## config.mk

```make
export PLATFORM = asap7
export DESIGN_NAME = regfile_mp
export DESIGN_NICKNAME = d
export VERILOG_FILES = /design/src/rtl/regfile_pkg.sv /design/src/rtl/regfile_wdec.sv /design/src/rtl/regfile_mp.sv
export SDC_FILE = /design/constraint.sdc
export NUM_CORES = 1
export LEC_CHECK = 0
export BUFFER_PORTS_ARGS = -buffer_cell BUFx2_ASAP7_75t_R
export CAP_MARGIN = 20
export CORE_MARGIN = 3
export CORE_UTILIZATION = 64
export CORNER = TC
export CTS_BUF_LIST = BUFx4_ASAP7_75t_R BUFx8_ASAP7_75t_R
export CTS_CLUSTER_SIZE = 25
export DETAILED_ROUTE_END_ITERATION = 8
export PLACE_DENSITY = 0.95
export SLEW_MARGIN = 0
export SYNTH_ARGS = -nofsm -noshare
export SYNTH_HDL_FRONTEND = slang
export SYNTH_SLANG_ARGS = --single-unit
```

## constraint.sdc

```tcl
# times in ps, capacitances in fF
create_clock -name clock -period 315 [get_ports clock]
set_clock_uncertainty 20 [all_clocks]
set_input_delay 0 -clock clock [delete_from_list [all_inputs] [get_ports clock]]
set_output_delay 0 -clock clock [all_outputs]
set_load 1 [all_outputs]
```

## src/rtl/regfile_pkg.sv

```systemverilog
// Shared register-file definitions: ID width, the "no register" ID and the ID range check.
package regfile_pkg;

    localparam int unsigned ID_W_DEF = 4;
    localparam logic [ID_W_DEF-1:0] RNONE = '1;

    typedef logic [ID_W_DEF-1:0] reg_id_t;

    // The caller separately excludes the all-ones ID when its ID width differs from ID_W_DEF.
    function automatic logic id_valid(input logic [31:0] id, input int unsigned nregs);
        return (id < nregs) && (id != 32'(RNONE));
    endfunction

endpackage

```

## src/rtl/regfile_wdec.sv

```systemverilog
// One-hot decoder for a register ID.
// The output is all zeros when the ID is the all-ones "no register" ID or when it is out of range.
module regfile_wdec
    import regfile_pkg::*;
#(
    parameter int unsigned ID_W  = ID_W_DEF,
    parameter int unsigned NREGS = 8
) (
    input  logic              en,
    input  logic [ID_W-1:0]   id,
    output logic [NREGS-1:0]  onehot
);

    logic id_ok;

    always_comb begin
        id_ok  = en && (id != '1) && id_valid(32'(id), NREGS);
        onehot = '0;
        for (int unsigned i = 0; i < NREGS; i++) begin
            if (id_ok && (32'(id) == i)) begin
                onehot[i] = 1'b1;
            end
        end
    end

endmodule

```

## src/rtl/regfile_mp.sv

```systemverilog
// Two-write (E, M), two-read (A, B) register file with a per-register pending scoreboard.
// Define REGFILE_BYPASS_EN to make the read data and the pending outputs show the state after the edge.
module regfile_mp
    import regfile_pkg::*;
#(
    parameter int unsigned DATA_W = 32,
    parameter int unsigned NREGS  = 8,
    parameter int unsigned ID_W   = ID_W_DEF
) (
    input  logic                    clock,
    input  logic                    reset,
    input  logic [ID_W-1:0]         dstE,
    input  logic [DATA_W-1:0]       valE,
    input  logic [ID_W-1:0]         dstM,
    input  logic [DATA_W-1:0]       valM,
    input  logic [ID_W-1:0]         srcA,
    input  logic [ID_W-1:0]         srcB,
    output logic [DATA_W-1:0]       rdA,
    output logic [DATA_W-1:0]       rdB,
    input  logic                    claim_en,
    input  logic [ID_W-1:0]         claim_id,
    output logic                    pendA,
    output logic                    pendB,
    output logic [NREGS*DATA_W-1:0] regs_flat
);

    logic [DATA_W-1:0] regs_q [NREGS];
    logic [DATA_W-1:0] regs_d [NREGS];
    logic [DATA_W-1:0] rd_src [NREGS];
    logic [NREGS-1:0]  pend_q, pend_d, pend_src;
    logic [NREGS-1:0]  we_e, we_m, claim_oh;
    logic [DATA_W-1:0] rda_q, rda_d, rdb_q, rdb_d;
    logic              penda_q, penda_d, pendb_q, pendb_d;

    regfile_wdec #(.ID_W(ID_W), .NREGS(NREGS)) u_dec_e (
        .en     (1'b1),
        .id     (dstE),
        .onehot (we_e)
    );

    regfile_wdec #(.ID_W(ID_W), .NREGS(NREGS)) u_dec_m (
        .en     (1'b1),
        .id     (dstM),
        .onehot (we_m)
    );

    regfile_wdec #(.ID_W(ID_W), .NREGS(NREGS)) u_dec_claim (
        .en     (claim_en),
        .id     (claim_id),
        .onehot (claim_oh)
    );

    // M writes back after E, so M wins a collision. A new claim outranks a write that retires an older producer.
    always_comb begin
        for (int unsigned i = 0; i < NREGS; i++) begin
            regs_d[i] = regs_q[i];
            if (we_m[i]) begin
                regs_d[i] = valM;
            end else if (we_e[i]) begin
                regs_d[i] = valE;
            end
        end
        pend_d = (pend_q & ~(we_e | we_m)) | claim_oh;
    end

`ifdef REGFILE_BYPASS_EN
    assign rd_src   = regs_d;
    assign pend_src = pend_d;
`else
    assign rd_src   = regs_q;
    assign pend_src = pend_q;
`endif

    // Reads of an invalid or out-of-range ID match no register, so they return 0.
    always_comb begin
        rda_d   = '0;
        rdb_d   = '0;
        penda_d = 1'b0;
        pendb_d = 1'b0;
        for (int unsigned i = 0; i < NREGS; i++) begin
            if (32'(srcA) == i) begin
                rda_d   = rd_src[i];
                penda_d = pend_src[i];
            end
            if (32'(srcB) == i) begin
                rdb_d   = rd_src[i];
                pendb_d = pend_src[i];
            end
        end
    end

    always_ff @(posedge clock or negedge reset) begin
        if (!reset) begin
            for (int unsigned i = 0; i < NREGS; i++) begin
                regs_q[i] <= '0;
            end
            pend_q  <= '0;
            rda_q   <= '0;
            rdb_q   <= '0;
            penda_q <= 1'b0;
            pendb_q <= 1'b0;
        end else begin
            for (int unsigned i = 0; i < NREGS; i++) begin
                regs_q[i] <= regs_d[i];
            end
            pend_q  <= pend_d;
            rda_q   <= rda_d;
            rdb_q   <= rdb_d;
            penda_q <= penda_d;
            pendb_q <= pendb_d;
        end
    end

    always_comb begin
        regs_flat = '0;
        for (int unsigned i = 0; i < NREGS; i++) begin
            regs_flat[i*DATA_W +: DATA_W] = regs_q[i];
        end
    end

    assign rdA   = rda_q;
    assign rdB   = rdb_q;
    assign pendA = penda_q;
    assign pendB = pendb_q;

endmodule

```

## Word level (Yosys, flattened, before mapping)

Cells that the tools add are included.

- Output and inout port bits: 322
- Bits of input ports: 87
- Word-level logic and storage cells: 174
- Bits in registers: 330

- Multiplexer cells: 72
- Bitwise operators: 4
- $lt $le $gt $ge: 3
- Reductions and logical operators: 44
- Eq/ne operators: 38

Operator list:

| cell | number |
|---|---|
| two-way mux 32 bit | 32 |
| equality test 4 x 3 -> 1 bit (second input constant) | 20 |
| equality test 4 x 2 -> 1 bit (second input constant) | 10 |
| two-way mux 1 bit | 40 |
| logical AND 1 bit | 31 |
| equality test 4 x 1 -> 1 bit (second input constant) | 5 |
| zero test 4 bit | 5 |
| OR 8 bit | 2 |
| nonzero test 2 bit | 8 |
| less-than comparator 4 bit (second input constant) | 3 |
| != test 4 bit (second input constant) | 3 |
| bitwise AND 8 bit | 1 |
| NOT 8 bit | 1 |

## Logic depth before layout (Yosys ltp)

Gate-level depths: netlist (run 1).

- Depth after elaboration: 9
- Depth in mapped cells: 8
- Gate-level depth less buffers: 5

## By module

A second synthesis (run 1) with hierarchy kept.

- Cells, all modules: 2,525
- Area, all modules: 317.640 µm²

Modules (own cells, without submodules):

| module | instances | seq. area each (µm²) | area an instance (µm²) | cells an instance |
|---|---|---|---|---|
| regfile_mp | 1 | 125.096 | 313.966 | 2,486 |
| regfile_wdec | 3 | 0.000 | 1.225 | 13 |

## Least setup slack after synthesis (run 1)

No wires, ideal clock.

- Path kind: register to register
- Start point: reg regs_q, in the netlist regs_flat[75]
- End point: reg rda_q[11], in the netlist rdA[11]
- Setup time: 8.5 ps
- Buffers on the path: 0
- Slack: 91.8 ps
- Period minus slack after synthesis: 223.2 ps
- Cell stages (with the launch flop): 6
- Required time: 286.5 ps
- Data arrival time: 194.7 ps
- Cell sequence: DFFASRHQNx1 INVx1 OA21x2 AO21x1 AO32x1 AO222x2

- Longest elaborated chain between the ends: 6

RTL lines:

| what | line | RTL |
|---|---|---|
| start, declared | regfile_mp.sv:27 | `logic [DATA_W-1:0] regs_q [NREGS];` |
| start signal, assigned by index | regfile_mp.sv:104 | `regs_q[i] <= regs_d[i];` |
| two-way mux 32 bit (6 in a row) | regfile_mp.sv:81 | `if (32'(srcA) == i) begin` |
| named net rda_d[11] | regfile_mp.sv:32 | `logic [DATA_W-1:0] rda_q, rda_d, rdb_q, rdb_d;` |
| end signal, assigned | regfile_mp.sv:107 | `rda_q <= rda_d;` |
| end, declared | regfile_mp.sv:32 |  |

The timed path passes the listed nets, and every way through them passes these cells.
A chain may end at the register's enable or synchronous reset.

## Final worst setup path (run 1)

- Start point: in dstM[1]
- End point: reg regs_q, in the netlist regs_flat[224]

- Longest elaborated chain between the ends: 6
- Elaborated cells between the ends (all ways): 9
- Classes of those cells: order compare: 1; eq/ne: 2; mux: 2; reduce/logical: 4

RTL lines:

| what | line | RTL |
|---|---|---|
| start, declared | regfile_mp.sv:14 | `input logic [ID_W-1:0] dstM,` |
| less-than comparator 4 bit / != test 4 bit (equally long branches) | regfile_pkg.sv:11, regfile_wdec.sv:17 |  |
| logical AND 1 bit | regfile_pkg.sv:11 | `return (id < nregs) && (id != 32'(RNONE));` |
| logical AND 1 bit | regfile_wdec.sv:17 | `id_ok = en && (id != '1) && id_valid(32'(id), NREGS);` |
| logical AND 1 bit (*) | regfile_wdec.sv:20 | `if (id_ok && (32'(id) == i)) begin` |
| two-way mux 1 bit (*) | regfile_wdec.sv:20 |  |
| two-way mux 32 bit / nonzero test 2 bit (equally long branches) | n/a |  |

Every way passes the cells marked *; elsewhere a longest branch is shown, timed or not.

==> results_dict.tcl, run 1 <==
set metrics [dict create \
    run_status "finished clean" \
    end_kind "register" \
    m4_usage_pct 14.8 \
    cp-endpoint "regs_flat[224]" \
    routed_wirelength_um 14200 \
    first_global_vias 29600 \
    busiest_layer "M3" \
    gpl.final_weighted_congestion 0.678 \
    ff2ff_setup_slack_ps 62 \
    setup_violations 0 \
    fin_cells 3717 \
    fin_crit_ps 279 \
    power.ir.vdd_worst_mv 5.63 \
    grt_first_pass_wirelength_um 19400 \
    drt_iter0_drc 1529 \
    timing.max_cap.violations 0 \
    holdCritPathClass "in -> async" \
    p_leak_nw 288 \
    tightestPinTransition_ps 214 \
    tritoncts_clock_tree "done" \
    max_clock_freq_mhz 3580 \
    crit-reg2reg-launch "regs_flat[80]" \
    clk_pin_slew_worst_paths_ps 17 \
    routed_via_density 9.11 \
    netlist_instances 2388 \
    synthesis.yosys.warnings 1 \
    pin_count 409 \
    slew_headroom_pct 33.1 \
    m3_usage_pct 39.0 \
    grtUsageTotal_pct 20.2 \
    arrival_time_of_the_worst_setup_path_ps 339 \
    routedWlPerCell_um 3.82 \
    grt.m2_usage_pct 34.8 \
    rows 81 \
    multi_input_area_um2 158 \
    firstDrtPassIters 7 \
    detail-route-antenna-nets 0 \
    fp.dieW_um 28.2 \
    largest_net_degree_at_the_start_of_global_routing 76 \
    setup-tns-final_ps 0 \
    fillCellCount 1684 \
    floorplan.initialDensity_pct 65.1 \
    drive_above_1_share_pct 45.9 \
    routed-via-count 33900 \
    tritoncts.num_buffers 40 \
    synth_seq_cells 330 \
    htree_num_levels 2 \
    inserted_diodes 0 \
    floorplan.die_area_um2 796 \
    ctsRootBufferMaster "BUFx8" \
    worstRegToRegCells 6 \
    dpl.hpwl_um 8790 \
    totalPowerFinal_mw 4.81 \
    mappedNetlistArea_um2 316 \
    setup.worst_path.class "in -> reg" \
    nNetsFinal 3613 \
    clk_path_buf_depth 3 \
    final.period_utilization_pct 88.7 \
    maxSlewViolCount 0 \
    core_region_area_um2 485 \
    area_growth_pct 27.1 \
    setup_repair_after_global_routing_missed_its_margin "false" \
    post_synth_num_cell_types 39 \
    residual_drc 0 \
    power_density_mw_per_mm2 12000 \
    yosysSeqAreaShare_pct 39.6 \
    critical_path.max_fanout 20 \
    register_area_um2 125 \
    placedCellCount 3178 \
    critical_path.reg2reg.endpoint "rdA[16]" \
    cts.sinks 330 \
    synth.avg_cell_area_um2 0.132 \
    worst_ep_required_ps 375 \
    placement.io_buffers 408 \
    clkLatencyLatePin_ps 88 \
    critical_path.startpoint_type "primary input" \
    die_h_um 28.2 \
    timing.critical_path.from "dstM[1]" \
    global_route.overflow_total 0 \
    final_hold_viol_count 0 \
]
-- repair_timing --
action,4_1_cts,5_1_grt
setup buffers,0,0
hold buffers,468,0
endpoints found under the hold margin,637,0
-- synth_stat cells --
| cell | n | area share [%] |
|---|---|---|
| DFFASRHQNx1 | 330 | 40 |
| BUFx4f | 10 | 0.37 |
| BUFx2 | 122 | 2.8 |
| AO33x2 | 1 | 0.046 |
| INVx1 | 349 | 4.8 |
| OR2x6 | 1 | 0.055 |
| OAI22x1 | 88 | 4.1 |
| NOR2x2 | 1 | 0.046 |
| AO221x2 | 1 | 0.051 |
| OA21x2 | 255 | 8.2 |
| OA222x2 | 3 | 0.17 |
| OAI21x1 | 4 | 0.15 |
| AO32x1 | 11 | 0.41 |
| NAND2x1 | 109 | 3.0 |
| NOR2x1 | 260 | 7.2 |
| BUFx3 | 31 | 0.86 |
| OR2x2 | 6 | 0.17 |
| NAND2x2 | 8 | 0.37 |
| INVx2 | 3 | 0.055 |
| AO221x1 | 154 | 7.1 |
| AOI21x1 | 9 | 0.33 |
| AOI22x1 | 2 | 0.092 |
| AND2x4 | 1 | 0.046 |
| OR3x1 | 130 | 3.6 |
| BUFx6f | 22 | 1.0 |
| AO22x1 | 8 | 0.33 |
| AND4x1 | 4 | 0.13 |
| OA211x2 | 95 | 3.5 |
| AO21x2 | 3 | 0.097 |
| AO222x2 | 23 | 1.3 |
| INVx5 | 1 | 0.032 |
| OR4x1 | 21 | 0.68 |
| AO21x1 | 85 | 2.4 |
| INVx3 | 3 | 0.069 |
| OA22x2 | 6 | 0.28 |
| TIEHIx1 | 1 | 0.014 |
| BUFx12f | 5 | 0.42 |
| AND3x1 | 29 | 0.80 |
| AND2x2 | 193 | 5.3 |
-- metal layers --
layer  share of wire (%)  wire (um)
M7                  0.30         42
M6                  0.63         90
M5                    10       1480
M4                    26       3700
M3                    44       6180
M2                    19       2710
-- kinds of logic (layout without fill, tap and decap cells) --
logic type / after synthesis / in the layout / share of synthesized area (%)
other cells: 1 / 330 / 0.0138
compound gates: 748 / 748 / 28.5
flops: 330 / 330 / 39.6
simple gates: 763 / 763 / 21.5
buf+inv: 546 / 1384 / 10.5
-- cells in the final DEF (no fill, tap or decap), drive strengths merged, types with 11 or more instances in the layout --
master	instances
BUF	1022
INV	362
DFFASRHQN	330
TIEHI	330
NOR2	261
OA21	255
AND2	194
AO221	155
OR3	130
NAND2	117
OA211	95
OAI22	88
AO21	88
AND3	29
AO222	23
OR4	21
AO32	11
-- metrics by stage --
step | hold slack [ps] | setup slack (ps) | util [%] | cell area [um^2]
after floorplan | -41.2 | 91.8 | - | 330
after global placement | -2.04 | 38.7 | 73.5 | 357
after detailed placement | -3.40 | 38.2 | 73.5 | 357
after CTS | 0.891 | 60.1 | 82.8 | 402
after global routing | 2.29 | 46.8 | 82.8 | 402
final | 0.631 | 35.7 | 82.8 | 402
-- where the power goes --
group | internal [mW] | switching (mW) | total, mW
Sequential | 1.40 | 0.344 | 1.75
Clock | 0.634 | 0.489 | 1.12
Combinational | 1.02 | 0.917 | 1.94
Total | 3.06 | 1.75 | 4.81
-- worst min-delay path by stage --
stage | from | slack, ps | to
floorplan | reset | -41 | pendA
global placement | reset | -2 | rdA[8]
detailed placement | reset | -3 | regs_flat[5]
CTS | valE[16] | 0.9 | regs_flat[16]
global route | claim_id[1] | 2 | pend_q[2]
finish | reset | 0.6 | regs_flat[57]
-- flip-flops by register name (all words and copies together), names as in the netlist --
name,cells
regs_flat,256
rdB,32
rdA,32
pend_q,8
pendB,1
pendA,1
-- cell type report --
type / instances / share of cell area (%)
clock inverter: 6 / 0.0944
clock buffer: 65 / 2.59
tie: 330 / 3.59
tap: 162 / 1.18
inverter: 356 / 3.92
sequential: 330 / 31.1
multi-input combinational: 1511 / 39.3
timing repair buffer: 957 / 18.2
-- worst max-delay path, cell delays in order --
cell and delay (ps):
BUFx2 15, BUFx2 20, BUFx2 29, AND2x4 30, BUFx2 60, NAND2x1 26
BUFx3 44, OA211x2 58, AO21x1 24, BUFx2 19
Note: power is estimated with default switching activity, not from simulation.
==> run 2, diff against run 1 <==
--- a/config.mk
+++ b/config.mk
@@ -7,13 +7,14 @@
 export LEC_CHECK = 0
 export BUFFER_PORTS_ARGS = -buffer_cell BUFx2_ASAP7_75t_R
 export CAP_MARGIN = 20
+export CORE_ASPECT_RATIO = 1.5
 export CORE_MARGIN = 3
-export CORE_UTILIZATION = 64
+export CORE_UTILIZATION = 59
 export CORNER = TC
 export CTS_BUF_LIST = BUFx4_ASAP7_75t_R BUFx8_ASAP7_75t_R
 export CTS_CLUSTER_SIZE = 25
 export DETAILED_ROUTE_END_ITERATION = 8
-export PLACE_DENSITY = 0.95
+export PLACE_DENSITY = 0.91
 export SLEW_MARGIN = 0
 export SYNTH_ARGS = -nofsm -noshare
 export SYNTH_HDL_FRONTEND = slang
==> constraint.sdc (replaced) <==
# times in ps, capacitances in fF
create_clock -name clock -period 300 [get_ports clock]
set_clock_uncertainty 20 [all_clocks]
set_input_delay 0 -clock clock [delete_from_list [all_inputs] [get_ports clock]]
set_output_delay 0 -clock clock [all_outputs]
set_load 1 [all_outputs]
==> results_dict.tcl, run 2 (same netlist as run 1, synthesis figures left out) <==
set metrics [dict create \
    power_switching_share_pct 35.9 \
    clkLatencyLatePin_ps 88 \
    max_clock_freq_mhz 3640 \
    routed_via_density 8.59 \
    tritoncts.num_buffers 38 \
    most_frequent_cells_in_the_layout "BUFx2 (872), INVx1 (349), DFFASRHQNx1 (330), TIEHIx1 (330), NOR2x1 (260)" \
    setup_repair_after_global_routing_missed_its_margin "false" \
    maxSlewViolCount 0 \
    drt_iter0_drc 1284 \
    clk_path_buf_depth 3 \
    die_h_um 34.3 \
    tritoncts_clock_tree "done" \
    area_growth_pct 27.8 \
    end_kind "register" \
    floorplan.die_area_um2 855 \
    dpl.hpwl_um 9080 \
    rows 104 \
    detailedPlace.worstSlack_ps 24.9 \
    grt_first_pass_wirelength_um 18500 \
    slew_headroom_pct 24.5 \
    ctsRootBufferMaster "BUFx8" \
    timing.max_cap.violations 0 \
    cpPeakStageDelay_ps 38 \
    p_leak_nw 290 \
    combinationalPowerShare_pct 40.7 \
    core_region_area_um2 529 \
    routed_wirelength_um 13400 \
    critical-path-slowest-cell "AO221x1" \
    finalWorstSetupSlack_ps 25.6 \
    critical_path.max_fanout 65 \
    internal_power_mw 3.14 \
    tightestPinTransition_ps 242 \
    cts.sinks 330 \
    holdCritPathClass "in -> reg" \
    global_route.overflow_total 0 \
    power.ir.vdd_worst_mv 4.21 \
    crit_chain "BUFx2 > BUFx2 > NOR2x1 > AND3x1 > BUFx24 > NOR2x1 > AO221x1 > BUFx2 > OA21x2 > BUFx2" \
    final_util_pct 76.3 \
    routed-via-count 32400 \
    critical_path.startpoint_type "primary input" \
    residual_drc 0 \
    routedWlPerCell_um 3.56 \
    htree_num_levels 2 \
    final_hold_viol_count 0 \
    largest_net_degree_at_the_start_of_global_routing 84 \
    run_status "finished clean" \
    final.period_utilization_pct 91.5 \
    fin_cells 3776 \
    largest_register_ff_count 256 \
    setup_violations 0 \
    drive_above_1_share_pct 46.1 \
    placement.io_buffers 408 \
    setup.worst_path.class "in -> reg" \
    layout_commonest_cell "BUFx2" \
    seqPwrFrac_pct 37.1 \
    placedCellCount 3242 \
    grtUsageTotal_pct 17.9 \
    clk_pin_slew_worst_paths_ps 16 \
    detail-route-antenna-nets 0 \
    pin_count 409 \
    first_global_vias 28800 \
    clock_power_share_pct 22.3 \
    floorplan.initialDensity_pct 59.7 \
    gpl.final_weighted_congestion 0.661 \
    inserted_diodes 0 \
    nNetsFinal 3628 \
    fin_crit_ps 274 \
    firstDrtPassIters 6 \
    switching_power_mw 1.76 \
    worst_ep_required_ps 360 \
    critPathMostFrequentCell "BUFx2" \
    power_density_mw_per_mm2 12100 \
    setup-tns-final_ps 0 \
    fp.dieW_um 24.9 \
    arrival_time_of_the_worst_setup_path_ps 335 \
]
[run 2: changes by cell type in the layout (fill, tap and decap cells not counted)]
| cell | change |
|---|---|
| BUFx4 | -1 |
| BUFx8 | -6 |
| BUFx6f | +9 |
| INVx3 | +2 |
| INVx4 | +1 |
| BUFx2 | -1 |
| BUFx3 | +12 |
| BUFx10 | -3 |
[run 2: path summary, 6_finish.rpt]
kind | startpoint | endpoint | slack [ps] | depth (start not counted)
hold / removal | valE[0] | regs_flat[128] | 2 | 6
min in group asynchronous | reset | regs_flat[149] | 9 | 7
hold reg to reg | pend_q[1] | pendB | 54 | 2
setup reg to reg | regs_flat[75] | rdA[11] | 46 | 6
max in group asynchronous | reset | regs_flat[158] | 91 | 8
setup / recovery | dstE[3] | regs_flat[102] | 26 | 10
[run 2: area by class of cell]
type | instances | area, um^2
flip-flops and latches | 330 | 125
multi-input cells | 1511 | 158
well taps | 208 | 6.07
inverters | 356 | 15.8
clock buffers | 58 | 9.27
repair buffers | 974 | 74.8
fillers | 2262 | 125
clock inverters | 9 | 0.612
tie cells | 330 | 14.4
[run 2: stage by stage]
stage | cell area [um^2] | power [mW] | hold WS [ps]
6_report | 404 | 4.91 | 2.14
5_1_grt | 404 | 5.00 | 2.16
4_1_cts | 404 | 4.82 | 0.0000971
3_5_place_dp | 360 | 3.59 | 4.73
3_3_place_gp | 360 | 3.55 | 4.60
2_1_floorplan | 330 | 2.96 | -41.2
[run 2: routing by layer]
metal	share of wire, %	vias to the layer above	GRT usage [%]	wire length, um
M1	-	10200	-	-
M2	20	16000	31.1	2650
M3	46	5133	35.9	6200
M4	23	1042	10.2	3140
M5	10	45	10.2	1350
M6	0.18	24	0.0216	24
M7	0.54	-	0.922	73
[run 2: repair_timing]
| action | 4_1_cts | 5_1_grt |
|---|---|---|
| hold buffers | 467 | 0 |
| endpoints found under the setup margin | 0 | 0 |
| endpoints found under the hold margin | 635 | 0 |
| setup buffers | 0 | 0 |
[run 2: power by group through the flow]
stage / clock, mW / combinational (mW) / sequential (mW)
floorplan: 0 / 1.20 / 1.75
global placement: 0 / 1.73 / 1.82
detailed placement: 0 / 1.76 / 1.83
CTS: 1.06 / 1.95 / 1.80
global route: 1.11 / 2.06 / 1.82
finish: 1.09 / 2.00 / 1.82
[run 2: critical path: cells and delay by family]
family          cells  cell delay (ps)
buf+inv             5              111
simple gates        3               92
compound gates      2               54
==> run 3, diff against run 2 <==
--- a/config.mk
+++ b/config.mk
@@ -5,11 +5,12 @@
 export SDC_FILE = /design/constraint.sdc
 export NUM_CORES = 1
 export LEC_CHECK = 0
+export ABC_AREA = 1
 export BUFFER_PORTS_ARGS = -buffer_cell BUFx2_ASAP7_75t_R
 export CAP_MARGIN = 20
 export CORE_ASPECT_RATIO = 1.5
 export CORE_MARGIN = 3
-export CORE_UTILIZATION = 59
+export CORE_UTILIZATION = 60
 export CORNER = TC
 export CTS_BUF_LIST = BUFx4_ASAP7_75t_R BUFx8_ASAP7_75t_R
 export CTS_CLUSTER_SIZE = 25
==> results_dict.tcl, run 3 <==
set metrics [dict create \
    totalPowerFinal_mw 4.66 \
    switching_power_mw 1.88 \
    synth_seq_cells 330 \
    final_hold_viol_count 0 \
    cts.sinks 330 \
    synthesis.yosys.warnings 1 \
    inserted_diodes 0 \
    power.ir.vdd_worst_mv 5.47 \
    residual_drc 0 \
    busiest_layer "M3" \
    p_leak_nw 367 \
    maxSlewViolCount 0 \
    synth_largest_area_cell "DFFASRHQNx1" \
    floorplan.die_area_um2 958 \
    synth.avg_cell_area_um2 0.132 \
    setup_violations 0 \
    m3_usage_pct 36.6 \
    pin_count 409 \
    routed_wirelength_um 14200 \
    drive_above_1_share_pct 37.0 \
    worst_ep_required_ps 346 \
    floorplan.initialDensity_pct 61.1 \
    max_clock_freq_mhz 3740 \
    holdBufCountCts 576 \
    global_route.overflow_total 0 \
    setup_repair_after_global_routing_missed_its_margin "false" \
    clock_power_share_pct 24.0 \
    setup.worst_path.class "in -> reg" \
    clkLatencyLatePin_ps 88 \
    post_cts.repair.setup_buffers 0 \
    nNetsFinal 4152 \
    seqPwrFrac_pct 35.4 \
    detail-route-antenna-nets 0 \
    clk_path_buf_depth 3 \
    htree_num_levels 2 \
    tritoncts.num_buffers 39 \
    slew_headroom_pct 13.6 \
    tritoncts_clock_tree "done" \
    holdCritPathClass "in -> reg" \
    setup-tns-final_ps 0 \
    largest_register_ff_count 256 \
    firstDrtPassIters 7 \
    placedCellCount 3670 \
    netlist_top_cells_area "DFFASRHQNx1 (34%), NAND3x1 (16%), OAI21x1 (14%)" \
    power_density_mw_per_mm2 9890 \
    routed_via_density 7.96 \
    synth_top_cells_by_count "OAI21x1 (444), INVx1 (414), NAND3x1 (366), DFFASRHQNx1 (330), NAND2x1 (275)" \
    placement.io_buffers 408 \
    yosysSeqAreaShare_pct 33.7 \
    arrival_time_of_the_worst_setup_path_ps 313 \
    netlist_instances 2799 \
    flip_flop_cell_with_the_highest_count_after_synthesis "DFFASRHQNx1" \
    largest_net_degree_at_the_start_of_global_routing 65 \
    drt_iter0_drc 803 \
    end_kind "register" \
    die_h_um 36.4 \
    first_global_vias 31200 \
    internal_power_mw 2.77 \
    post_synth_num_cell_types 20 \
    routed-via-count 34400 \
    grt_first_pass_wirelength_um 20100 \
    m4_usage_pct 8.12 \
    critical_path.startpoint_type "primary input" \
    grt.m2_usage_pct 30.4 \
    tightestPinTransition_ps 277 \
    yosys.cell_count.top_type "OAI21x1" \
    fin_crit_ps 267 \
    combinationalPowerShare_pct 40.6 \
    power_switching_share_pct 40.4 \
    timing.max_cap.violations 0 \
    clk_pin_slew_worst_paths_ps 17 \
    most_frequent_cells_in_the_layout "BUFx2 (982), OAI21x1 (444), INVx1 (414)" \
    routedWlPerCell_um 3.29 \
    final_util_pct 77.6 \
    area_growth_pct 27.0 \
    final.period_utilization_pct 89.0 \
    gpl.final_weighted_congestion 0.610 \
    grtUsageTotal_pct 17.1 \
    critical_path.max_fanout 61 \
    ctsRootBufferMaster "BUFx8" \
    run_status "finished clean" \
    fp.dieW_um 26.3 \
    async_s_r_ff_share_synth_pct 100 \
    mappedNetlistArea_um2 371 \
    core_region_area_um2 607 \
    holdWs_ps 4.64 \
    rows 111 \
    fin_cells 4315 \
    synth_largest_type_area_fraction_pct 33.7 \
    dpl.hpwl_um 9080 \
    layout_commonest_cell "BUFx2" \
]
## run 3: through the flow
stage	area (um^2)	worst slack, ps
after floorplan	385	90.0
after CTS	471	56.2
after global routing	471	26.5
after global placement	419	36.5
after detailed placement	419	34.4
final	471	32.9
## run 3: layer usage
layer	wire length, um	up-vias
M6	10	2
M1	-	11200
M4	2780	830
M2	3170	17900
M5	1220	16
M7	5	-
M3	7000	4414
## run 3: cell families (layout without fill, tap and decap cells)
logic type,Yosys count,count (layout),share of synthesized area [%]
buffers and inverters,615,1580,9.48
AND/OR/NAND/NOR,1106,1106,33.6
other,1,330,0.0118
AO/OA/AOI/OAI,747,747,23.2
flip-flops,330,330,33.7
## run 3: final timing paths
path                       slack (ps)      startpoint  cells after the start        endpoint
setup reg to reg                   56  regs_flat[195]                      8          rdB[3]
hold / removal                      5         srcB[3]                      8         rdB[29]
max in group asynchronous         135           reset                      7   regs_flat[14]
min in group asynchronous           8           reset                      7  regs_flat[251]
hold reg to reg                    51   regs_flat[32]                      3          rdA[0]
setup / recovery                   33         dstM[0]                     10  regs_flat[183]
## run 3: power groups by stage
stage | sequential [mW] | combinational, mW | clock [mW]
2_1_floorplan | 1.62 | 1.09 | 0
3_3_place_gp | 1.65 | 1.63 | 0
3_5_place_dp | 1.66 | 1.65 | 0
4_1_cts | 1.64 | 1.83 | 1.09
5_1_grt | 1.66 | 1.96 | 1.14
6_report | 1.65 | 1.89 | 1.12
## run 3: critical path, cell delays in order
cell	delay (ps)
BUFx2	17
BUFx2	22
BUFx2	21
NAND2x1	17
OR2x2	27
BUFx10	29
NOR2x1	34
BUFx2	30
OAI21x1	13
BUFx2	20
## run 3: final cells by class
cell class	instances	area [um^2]
clock buffer	58	9.42
clock inverter	11	0.685
fill	2187	136
inverter	417	18.3
multi-input combinational	1853	210
sequential	330	125
tap	222	6.47
tie	330	14.4
timing repair buffer	1094	85.9
